## config.mk

```make
export PLATFORM = ihp-sg13g2
export DESIGN_NAME = label_flattener
export DESIGN_NICKNAME = d
export VERILOG_FILES = /design/src/rtl/label_flattener.sv
export SDC_FILE = /design/constraint.sdc
export NUM_CORES = 1
export LEC_CHECK = 0
export ABC_CLOCK_PERIOD_IN_PS = 3000
export CORE_AREA = 20 20 170 173
export CTS_BUF_LIST = sg13g2_buf_4 sg13g2_buf_8
export DETAILED_ROUTE_END_ITERATION = 12
export DIE_AREA = 0 0 190 193
export DONT_BUFFER_PORTS = 1
export GPL_ROUTABILITY_DRIVEN = 0
export HOLD_SLACK_MARGIN = 0.06
export MAX_ROUTING_LAYER = Metal4
export PLACE_DENSITY = 0.71
export SETUP_SLACK_MARGIN = 0.05
export SLEW_MARGIN = 20
export SYNTH_ARGS = -nofsm -noshare
export SYNTH_HDL_FRONTEND = slang
export SYNTH_SLANG_ARGS = --single-unit
```

## constraint.sdc

```tcl
create_clock -name clk -period 3 [get_ports clk]
set_clock_uncertainty 0.05 [all_clocks]
set_input_delay 0.75 -clock clk [delete_from_list [all_inputs] [get_ports clk]]
set_output_delay 0.75 -clock clk [all_outputs]
set_load 0.005 [all_outputs]
```

## src/rtl/label_flattener.sv

```systemverilog
// label_flattener: single ascending pass over the union-find equivalence table.
// Each entry is rewritten to its final root and the (label, root) pair is
// streamed downstream. Because parents never exceed their child index and
// lower entries are already flattened, root(i) = T[T[i]]: one extra read and
// no pointer chasing.
module label_flattener #(
    parameter int          WIDTH = 16,
    parameter int unsigned DEPTH = 1024
) (
    input  logic             clk,
    input  logic             reset,
    input  logic             start,
    input  logic [WIDTH-1:0] n_labels,
    output logic             busy,
    output logic             done,
    output logic             err_order,
    output logic [WIDTH-1:0] n_roots,
    output logic             out_valid,
    input  logic             out_ready,
    output logic [WIDTH-1:0] out_label,
    output logic [WIDTH-1:0] out_root,
    output logic [WIDTH-1:0] ram_r_addr,
    input  logic [WIDTH-1:0] ram_data_out,
    output logic             ram_wen,
    output logic [WIDTH-1:0] ram_w_addr,
    output logic [WIDTH-1:0] ram_data_in
);

    typedef enum logic [2:0] {
        S_IDLE, S_RD, S_CHK, S_WR, S_EMIT, S_DONE
    } state_t;

    state_t           state_q;
    logic [WIDTH-1:0] i_q;
    logic [WIDTH-1:0] last_q;
    logic             busy_q, done_q, err_q, out_valid_q;
    logic [WIDTH-1:0] n_roots_q, out_label_q, out_root_q;

    assign busy      = busy_q;
    assign done      = done_q;
    assign err_order = err_q;
    assign n_roots   = n_roots_q;
    assign out_valid = out_valid_q;
    assign out_label = out_label_q;
    assign out_root  = out_root_q;

    // Control FSM with registered status/result outputs.
    always_ff @(posedge clk) begin
        if (reset) begin
            state_q     <= S_IDLE;
            i_q         <= '0;
            last_q      <= '0;
            busy_q      <= 1'b0;
            done_q      <= 1'b0;
            err_q       <= 1'b0;
            n_roots_q   <= '0;
            out_valid_q <= 1'b0;
            out_label_q <= '0;
            out_root_q  <= '0;
        end else begin
            case (state_q)
                S_IDLE: begin
                    if (start) begin
                        // last_q wraps for n_labels==0, but that case skips straight to DONE
                        last_q    <= n_labels - WIDTH'(1);
                        i_q       <= WIDTH'(1);
                        n_roots_q <= '0;
                        err_q     <= 1'b0;
                        busy_q    <= 1'b1;
                        if (n_labels <= WIDTH'(1)) begin
                            state_q <= S_DONE;
                            done_q  <= 1'b1;
                        end else begin
                            state_q <= S_RD;
                        end
                    end
                end
                S_RD: state_q <= S_CHK;
                S_CHK: begin
                    if (ram_data_out >= i_q) begin
                        // Out-of-order parent is flagged but the entry is treated as a root
                        if (ram_data_out > i_q) err_q <= 1'b1;
                        n_roots_q   <= n_roots_q + WIDTH'(1);
                        out_valid_q <= 1'b1;
                        out_label_q <= i_q;
                        out_root_q  <= i_q;
                        state_q     <= S_EMIT;
                    end else begin
                        state_q <= S_WR;
                    end
                end
                S_WR: begin
                    out_valid_q <= 1'b1;
                    out_label_q <= i_q;
                    out_root_q  <= ram_data_out;
                    state_q     <= S_EMIT;
                end
                S_EMIT: begin
                    if (out_ready) begin
                        out_valid_q <= 1'b0;
                        out_label_q <= '0;
                        out_root_q  <= '0;
                        if (i_q == last_q) begin
                            state_q <= S_DONE;
                            done_q  <= 1'b1;
                        end else begin
                            i_q     <= i_q + WIDTH'(1);
                            state_q <= S_RD;
                        end
                    end
                end
                S_DONE: begin
                    done_q  <= 1'b0;
                    busy_q  <= 1'b0;
                    state_q <= S_IDLE;
                end
                default: state_q <= S_IDLE;
            endcase
        end
    end

    // RAM port drive. The CHK read address comes straight from read data so the
    // grandparent arrives in WR; the write is masked by reset so a pass cut
    // short never commits a half-finished entry.
    always_comb begin
        ram_r_addr  = '0;
        ram_wen     = 1'b0;
        ram_w_addr  = '0;
        ram_data_in = '0;
        case (state_q)
            S_RD:  ram_r_addr = i_q;
            S_CHK: if (ram_data_out < i_q) ram_r_addr = ram_data_out;
            S_WR: begin
                if (!reset) begin
                    ram_wen     = 1'b1;
                    ram_w_addr  = i_q;
                    ram_data_in = ram_data_out;
                end
            end
            default: ;
        endcase
    end

    // Table larger than the RAM would address past its end.
    a_depth: assert property (@(posedge clk) disable iff (reset)
        (start && state_q == S_IDLE) |-> (32'(n_labels) <= DEPTH));

endmodule
```

==> results.tsv, run 1 <==
metric	value	unit
status	finished, violations left	
total_power	0.00254	W
rsz0062_at_grt	false	
critPathKind	input port to output pin	
synth-warning-count	1	
fin_setup_tns	0	ns
cts_root_buf	buf_8	
power_density	237	nW/um2
post-cts-setup-buffers	0	
vias_per_cell	6.30	
synth_mux_area_frac	0.00367	
hpwl	19200	um
critPathRequiredTime	2.20	ns
hold_viol	0	
synth_cell_type_count	35	
synth-seq-cells	87	
start_util	0.448	
fp.dieW	190	um
grt_pass1_vias	4706	
core	22100	um2
clkSinkCount	87	
fin_crit_sh	0.923	
min_path_type	flop to flop	
synth_area_leaders	dfrbpq_1 (43%), xnor2_1 (5.7%), o21ai_1 (5.4%)	
synthTopCellsByCount	dfrbpq_1 (87), o21ai_1 (59), nor2_1 (56)	
hold_depth	2	
min-delay-start	out_label[15]	
netlist_instances	655	
fin_crit	2.77	ns
max_freq	361	MHz
cts_resized	0	
synth.largest_area_cell	dfrbpq_1	
ant_nets	0	
route.metal3.wl	11100	um
synth_comb_area_leader	simple AND/OR/NAND/NOR gates	
drc_errors	0	
drv_fanout	1	
yosysMostFrequentCell	dfrbpq_1	
whs_endpoint	out_label[15]	
io_buffers	0	
dr.pass1.iters	5	
fill_cells	1315	
cp-end-kind	output pin	
antenna_cells	0	
r2r_cells	10	
antenna_found_initial	0	
hold_buffers	0	
crit_chain	nor2b_1 -> nor4_1 -> o21ai_1 -> a221oi_1 -> o21ai_1 -> nor2_2 -> buf_1 -> a22oi_1 -> inv_1	
max_stage_delay	0.20	ns
n_tap_cell	0	
clk_latency	0.23	ns
cts_tree	built	
die_h	193	um
fin_nets	793	
cts_buffer_depth	2	
wl_per_cell	30.8	um
r2r_end	out_label[4]	
irDropWorstVdd	3.42	mV
maxSlewHeadroom	0.771	
drv_slew	0	
utilization	0.486	
crit_arrival	1.97	ns
cp_slowest_cell	a221oi_1	
failed_checks	fanout limit	
grt_pass1_wl	35400	um
cts_made_buffers	17	
drive_gt1_frac	0.0445	
multi_input_area	4700	um2
r2r_start	i_q[15]	
totalWireLength	23600	um
setup_viol	0	
path_max_fanout	8	
p_leak	748	nW
seq_area_frac_synth	0.431	
die_area	36700	um2
syn_avg_cell_area	15.1	um2
drtIter0Drc	340	
synth_top_area_frac	0.431	
timing.hold.ws	0.263	ns
vias	4814	
synth_area	9900	um2
area_delta_synth_final	8.32	%
rrSetupSlack	0.95	ns
ioPinCount	137	
grt_max_degree	37	
grtUsageTotal	0.120	
synth_compound_gate_area_share	0.152	
synthSimpleGateAreaFrac	0.247	
cap_viol_max_count	0	
wl_metal2	11600	um
critPathLaunch	ram_data_out[1]	
ctsHtreeMaxLevel	4	
fp-row-count	39	
wl_metal4	860	um
worstSetupStartpointType	input port	
gr-total-overflow	0	
ys.flop_type	dfrbpq_1	
cp_common_cell	o21ai_1	
max_slew.worst_pin.slew	0.574	ns
synth_xor_area_frac	0.0733	
regArea	4260	um2
cts.clk_slew.worst_paths	0.03	ns
-- worst max-delay path: cells and delay by family --
family / cells / cell delay (ns)
AO/OA/AOI/OAI: 4 / 0.56
buffers and inverters: 2 / 0.27
AND/OR/NAND/NOR: 3 / 0.39
-- cells in the final DEF, fill, tap and decap left out, drive strengths merged --
cell and instances:
a21o 1, a21oi 46, a221oi 20, a22oi 21, and2 43, and3 5
and4 3, buf 71, dfrbpq 87, inv 54, mux2 2, nand2 27
nand2b 20, nand3 14, nand3b 3, nand4 15, nor2 59, nor2b 23
nor3 35, nor4 10, o21ai 59, or2 2, or3 5, or4 2
tiehi 87, xnor2 39, xor2 11
-- where the power goes --
part / internal [W] / switching [W]
clock: 0.000421 / 0.000308
combinational: 0.0000583 / 0.000108
sequential: 0.00162 / 0.0000228
total: 0.00210 / 0.000438
-- final cells by class --
type	instances	area share
Inverter	45	0.0228
Clock inverter	9	0.00457
Sequential cell	87	0.398
Timing Repair Buffer	54	0.0399
Clock buffer	17	0.0374
Tie cell	87	0.0589
Multi-Input combinational cell	465	0.439
-- metal layers --
layer | global-route usage | up-vias | part of all wire
Metal5 | - | - | 0
Metal4 | 0.000744 | 0 | 0.036
Metal3 | 0.139 | 159 | 0.47
Metal2 | 0.215 | 2230 | 0.49
Metal1 | - | 2425 | -
-- stage by stage --
step                      instances  cell area (um2)  worst slack [ns]
after floorplan                 741            10500             0.397
after global placement          737            10300             0.336
after detailed placement        738            10300             0.267
after CTS                       764            10700             0.260
after global routing            764            10700             0.162
final                           764            10700             0.230
-- state kept, by name (all words and copies together) (netlist names) --
register,count
busy,1
done,1
err_order,1
i_q,16
last_q,16
n_roots,16
out_label,16
out_root,16
out_valid,1
state_q,3
-- cell families (layout without fill, tap and decap cells) --
logic type             after synthesis  in the layout
XOR/XNOR                            50             50
flip-flops                          87             87
other                                1             87
buffers and inverters              102            125
AND/OR/NAND/NOR                    266            266
multiplexers                         2              2
AO/OA/AOI/OAI                      147            147
-- worst max-delay path by stage --
| stage | endpoint | slack (ns) | cells past startpoint |
|---|---|---|---|
| floorplan | ram_r_addr[7] | 0.40 | 10 |
| global placement | ram_r_addr[5] | 0.34 | 9 |
| detailed placement | ram_r_addr[8] | 0.27 | 9 |
| CTS | ram_r_addr[8] | 0.26 | 9 |
| global route | ram_r_addr[6] | 0.16 | 9 |
| finish | ram_r_addr[8] | 0.23 | 9 |
No activity file was read; power rests on OpenSTA's default activity.
==> run 2, diff against run 1 <==
--- a/config.mk
+++ b/config.mk
@@ -6,15 +6,14 @@
 export NUM_CORES = 1
 export LEC_CHECK = 0
 export ABC_CLOCK_PERIOD_IN_PS = 3000
-export CORE_AREA = 20 20 170 173
+export CORE_AREA = 20 20 179 182
 export CTS_BUF_LIST = sg13g2_buf_4 sg13g2_buf_8
 export DETAILED_ROUTE_END_ITERATION = 12
-export DIE_AREA = 0 0 190 193
+export DIE_AREA = 0 0 199 202
 export DONT_BUFFER_PORTS = 1
 export GPL_ROUTABILITY_DRIVEN = 0
-export HOLD_SLACK_MARGIN = 0.06
 export MAX_ROUTING_LAYER = Metal4
-export PLACE_DENSITY = 0.71
+export PLACE_DENSITY = 0.66
 export SETUP_SLACK_MARGIN = 0.05
 export SLEW_MARGIN = 20
 export SYNTH_ARGS = -nofsm -noshare
==> run 2 against run 1 <==
The run still ends with fanout limit unresolved. Worst setup slack improved by 0.070 ns. Maximum frequency increased by 2.6%. Power about the same. Critical path depth stayed put. Sequential share of layout area barely moved. Combinational power about the same. Wire length is 1.8% lower. Register-to-register slack worse by 0.06 ns. Highest routed layer unchanged.
==> results.tsv, run 2 (synthesis results as in run 1) <==
metric	value	unit	change
status	finished, violations left		unchanged
failed_checks	fanout limit		unchanged
start_util	0.394		was 0.448
n_tap_cell	0		unchanged
power_switching_share	0.173		about the same
cp-end-kind	output pin		unchanged
cts_resized	0		unchanged
cts_made_buffers	17		unchanged
layout_common_cells	dfrbpq_1 (87), tiehi (87), o21ai_1 (59)		unchanged
drtIter0Drc	182		was 340
share_comb_of_total_power	0.064		was 0.065
antenna_cells	0		unchanged
max_slew.worst_pin.slew	0.627	ns	was 0.574 ns
critPathRequiredTime	2.20	ns	about the same
fin_crit_sh	0.900		was 0.923
maxSlewHeadroom	0.750		was 0.771
fp-row-count	42		was 39
rsz0062_at_grt	false		unchanged
cts_root_buf	buf_8		unchanged
intPower	0.00210	W	about the same
r2r_end	out_label[3]		was out_label[4]
r2r_cells	11		was 10
die_area	40200	um2	was 36,700 um2
drive_gt1_frac	0.0446		was 0.0445
fin_crit	2.70	ns	was 2.77 ns
fin_setup_tns	0	ns	unchanged
placed_cells	737		was 738
ant_nets	0		unchanged
fill_cells	1608		was 1,315
core	25100	um2	was 22,100 um2
r2r_start	i_q[6]		was i_q[15]
drv_slew	0		unchanged
grtUsageTotal	0.106		was 0.120
min-delay-start	last_q[1]		was out_label[15]
max_freq	370	MHz	was 361 MHz
area_delta_synth_final	8.25	%	was 8.32%
multi_input_area	4700	um2	unchanged
post-cts-setup-buffers	0		unchanged
totalWireLength	23100	um	was 23,600 um
cts_buffer_depth	2		unchanged
cap_viol_max_count	0		unchanged
regArea	4260	um2	unchanged
setup_viol	0		unchanged
wl_per_cell	30.3	um	was 30.8 um
drv_fanout	1		unchanged
ioPinCount	137		unchanged
grt_pass1_vias	4640		was 4,706
irDropWorstVdd	2.90	mV	was 3.42 mV
grt_pass1_wl	34300	um	was 35,400 um
hold_buffers	0		unchanged
min_path_type	flop to flop		unchanged
clkSinkCount	87		unchanged
vias_per_cell	6.02		was 6.30
rrSetupSlack	0.89	ns	was 0.95 ns
worstSetupStartpointType	input port		unchanged
critPathKind	input port to output pin		unchanged
fp.dieW	199	um	was 190 um
hpwl	19000	um	was 19,200 um
drc_errors	0		unchanged
clk_latency	0.23	ns	about the same
fin_nets	792		was 793
crit_arrival	1.90	ns	was 1.97 ns
die_h	202	um	was 193 um
cts_tree	built		unchanged
grt_max_degree	37		unchanged
ctsHtreeMaxLevel	4		unchanged
cts.clk_slew.worst_paths	0.03	ns	about the same
antenna_found_initial	0		unchanged
p_leak	930	nW	was 748 nW
gr-total-overflow	0		unchanged
io_buffers	0		unchanged
whs_endpoint	last_q[1]		was out_label[15]
path_max_fanout	8		unchanged
hold_depth	2		unchanged
clockPowerShare	0.289		was 0.287
power_density	237	nW/um2	about the same
dr.pass1.iters	4		was 5
seq_power_share	0.647		about the same
hold_viol	0		unchanged
vias	4591		was 4,814
switching_power	0.000439	W	was 0.000438 W
stdcell_count	763		was 764
[run 2: cell types whose count changed in the layout (fill, tap and decap cells not counted)]
cell	delta
buf_1	-1
[run 2: power by group through the flow]
stage	clock, W	combinational, W	sequential, W
finish	0.000735	0.000163	0.00164
global route	0.000796	0.000185	0.00165
CTS	0.000752	0.000162	0.00165
detailed placement	0	0.000161	0.00166
global placement	0	0.000160	0.00166
floorplan	0	0.000147	0.00165
[run 2: layout make-up]
class | count | area share
multi-input combinational | 465 | 0.439
sequential | 87 | 0.398
tie | 87 | 0.0589
timing repair buffer | 53 | 0.0393
clock buffer | 17 | 0.0374
inverter | 45 | 0.0229
clock inverter | 9 | 0.00457
[run 2: metrics by stage]
stage / hold slack, ns / area (um2) / total power (W) / setup WS (ns) / utilization
finish: 0.244 / 10700 / 0.00254 / 0.300 / 0.426
global route: 0.272 / 10700 / 0.00263 / 0.178 / 0.426
CTS: 0.250 / 10700 / 0.00256 / 0.294 / 0.426
detailed placement: 0.242 / 10300 / 0.00182 / 0.300 / 0.408
global placement: 0.238 / 10300 / 0.00182 / 0.347 / 0.408
floorplan: 0.219 / 10500 / 0.00180 / 0.397 / -
[run 2: critical path, stage by stage]
cell	delay, ns
nor2b_1	0.07
nor4_2	0.15
nand3_1	0.11
or3_1	0.20
o21ai_1	0.16
nor2_2	0.11
buf_1	0.15
a22oi_1	0.12
inv_1	0.07
[run 2: routing by layer]
metal	global-route usage	routed length, um	vias up
Metal5	-	0	-
Metal3	0.137	11500	65
Metal4	0	706	0
Metal1	-	-	2431
Metal2	0.172	10900	2095
[run 2: worst max-delay path by stage]
stage / start / to / slack [ns] / depth (start not counted)
6_report: ram_data_out[10] / ram_r_addr[7] / 0.30 / 9
5_1_grt: ram_data_out[1] / ram_r_addr[2] / 0.18 / 9
3_5_place_dp: ram_data_out[1] / ram_r_addr[7] / 0.30 / 9
3_3_place_gp: ram_data_out[1] / ram_r_addr[2] / 0.35 / 9
4_1_cts: ram_data_out[1] / ram_r_addr[7] / 0.29 / 9
2_1_floorplan: ram_data_out[1] / ram_r_addr[7] / 0.40 / 10
==> run 3, diff against run 2 <==
--- a/config.mk
+++ b/config.mk
@@ -6,14 +6,15 @@
 export NUM_CORES = 1
 export LEC_CHECK = 0
 export ABC_CLOCK_PERIOD_IN_PS = 3000
-export CORE_AREA = 20 20 179 182
+export CORE_AREA = 20 20 185 122
 export CTS_BUF_LIST = sg13g2_buf_4 sg13g2_buf_8
+export CTS_CLUSTER_SIZE = 4
 export DETAILED_ROUTE_END_ITERATION = 12
-export DIE_AREA = 0 0 199 202
+export DIE_AREA = 0 0 205 142
 export DONT_BUFFER_PORTS = 1
 export GPL_ROUTABILITY_DRIVEN = 0
 export MAX_ROUTING_LAYER = Metal4
-export PLACE_DENSITY = 0.66
+export PLACE_DENSITY = 0.91
 export SETUP_SLACK_MARGIN = 0.05
 export SLEW_MARGIN = 20
 export SYNTH_ARGS = -nofsm -noshare
==> run 3 against run 2 <==
Count of clock-buffer cells in the layout stayed put. Register-to-register slack got worse by 0.25 ns. Final cell count increased by 0.13%. Highest routed layer unchanged. The run still ends with fanout limit unresolved.
==> results.tsv, run 3 (synthesis results as in run 1) <==
metric	value	unit	change
status	finished, violations left		unchanged
failed_checks	fanout limit		unchanged
drv_fanout	1		unchanged
path_max_fanout	6		was 8
rsz0062_at_grt	true		was false
power_density	239	nW/um2	was 237 nW/um2
max_freq	344	MHz	was 370 MHz
total_power	0.00256	W	was 0.00254 W
p_leak	394	nW	was 930 nW
worstSetupStartpointType	input port		unchanged
vias_per_cell	6.74		was 6.02
cts_root_buf	buf_8		unchanged
fin_crit_sh	0.969		was 0.900
cts_made_buffers	17		unchanged
gr-total-overflow	0		unchanged
fin_crit	2.91	ns	was 2.70 ns
vias	5147		was 4,591
dr.pass1.iters	5		was 4
grt_pass1_wl	35800	um	was 34,300 um
min_path_type	flop to flop		unchanged
grt_pass1_vias	4942		was 4,640
maxSlewHeadroom	0.690		was 0.750
start_util	0.612		was 0.394
fp-row-count	26		was 42
ioPinCount	137		unchanged
cp-end-kind	output pin		unchanged
totalWireLength	23900	um	was 23,100 um
die_area	29100	um2	was 40,200 um2
drtIter0Drc	366		was 182
grtUsageTotal	0.152		was 0.106
placed_cells	735		was 737
antenna_found_initial	0		unchanged
area_delta_synth_final	8.03	%	was 8.25%
critPathRequiredTime	2.20	ns	about the same
stdcell_count	764		was 763
cts_buffer_depth	2		unchanged
drive_gt1_frac	0.0445		was 0.0446
hold_buffers	0		unchanged
drv_slew	0		unchanged
wl_per_cell	31.3	um	was 30.3 um
fp.dieW	205	um	was 199 um
grt_max_degree	37		unchanged
cap_viol_max_count	0		unchanged
io_buffers	0		unchanged
setup_viol	0		unchanged
crit_arrival	2.11	ns	was 1.90 ns
clk_latency	0.24	ns	was 0.23 ns
hold_viol	0		unchanged
max_slew.worst_pin.slew	0.778	ns	was 0.627 ns
cts.clk_slew.worst_paths	0.03	ns	about the same
layout_common_cells	dfrbpq_1 (87), tiehi (87), o21ai_1 (59)		unchanged
hpwl	19300	um	was 19,000 um
cts_tree	built		unchanged
fin_nets	793		was 792
die_h	142	um	was 202 um
core	16200	um2	was 25,100 um2
critPathKind	input port to output pin		unchanged
drc_errors	0		unchanged
ctsHtreeMaxLevel	4		unchanged
clkSinkCount	87		unchanged
ant_nets	0		unchanged
fin_setup_tns	0	ns	unchanged
irDropWorstVdd	4.35	mV	was 2.90 mV
n_tap_cell	0		unchanged
antenna_cells	0		unchanged
==> run 3: per-stage QoR <==
stage	hold slack, ns	area, um2	utilization	setup slack, ns
detailed placement	0.257	10200	0.631	0.102
global route	0.279	10700	0.661	0.0217
global placement	0.254	10200	0.631	0.235
CTS	0.266	10700	0.659	0.0615
finish	0.258	10700	0.661	0.0938
floorplan	0.219	10500	-	0.397
==> run 3: path summary, 6_finish.rpt <==
kind	end	depth (start not counted)	startpoint	slack (ns)
worst min register to register	out_root[15]	2	out_root[15]	0.26
worst max-delay path	ram_r_addr[15]	9	ram_data_out[1]	0.09
worst max register to register	out_label[6]	10	i_q[7]	0.64
worst min-delay path	out_root[15]	2	out_root[15]	0.26
==> run 3: layout make-up <==
| cell class | instances | area [um2] |
|---|---|---|
| clock inverters | 9 | 49.0 |
| tie cells | 87 | 631 |
| inverters | 45 | 245 |
| clock buffers | 17 | 401 |
| multi-input cells | 465 | 4700 |
| fillers | 792 | 5490 |
| flip-flops and latches | 87 | 4260 |
| repair buffers | 54 | 399 |
==> run 3: worst max-delay path, stage by stage <==
cell and delay (ns):
nor2b_1 0.08, nor4_1 0.18, o21ai_1 0.12, a221oi_1 0.25, o21ai_1 0.17, nor2_2 0.19
buf_2 0.17, a22oi_1 0.09, inv_1 0.10
==> run 3: repair_timing <==
action / CTS / global route
endpoints found under the setup margin: 0 / 12
setup buffers: 0 / 3
gates resized for setup: 0 / 2
==> run 3: layer usage <==
metal   global-route usage  routed length [um]  part of all wire
Metal5                   -                   0                 0
Metal4             0.00455                1550             0.065
Metal3               0.171               10700              0.45
Metal2               0.275               11600              0.49
==> run 3: where the power goes <==
part / switching (W) / internal (W)
registers: 0.0000240 / 0.00162
clock network: 0.000314 / 0.000422
logic: 0.000117 / 0.0000582
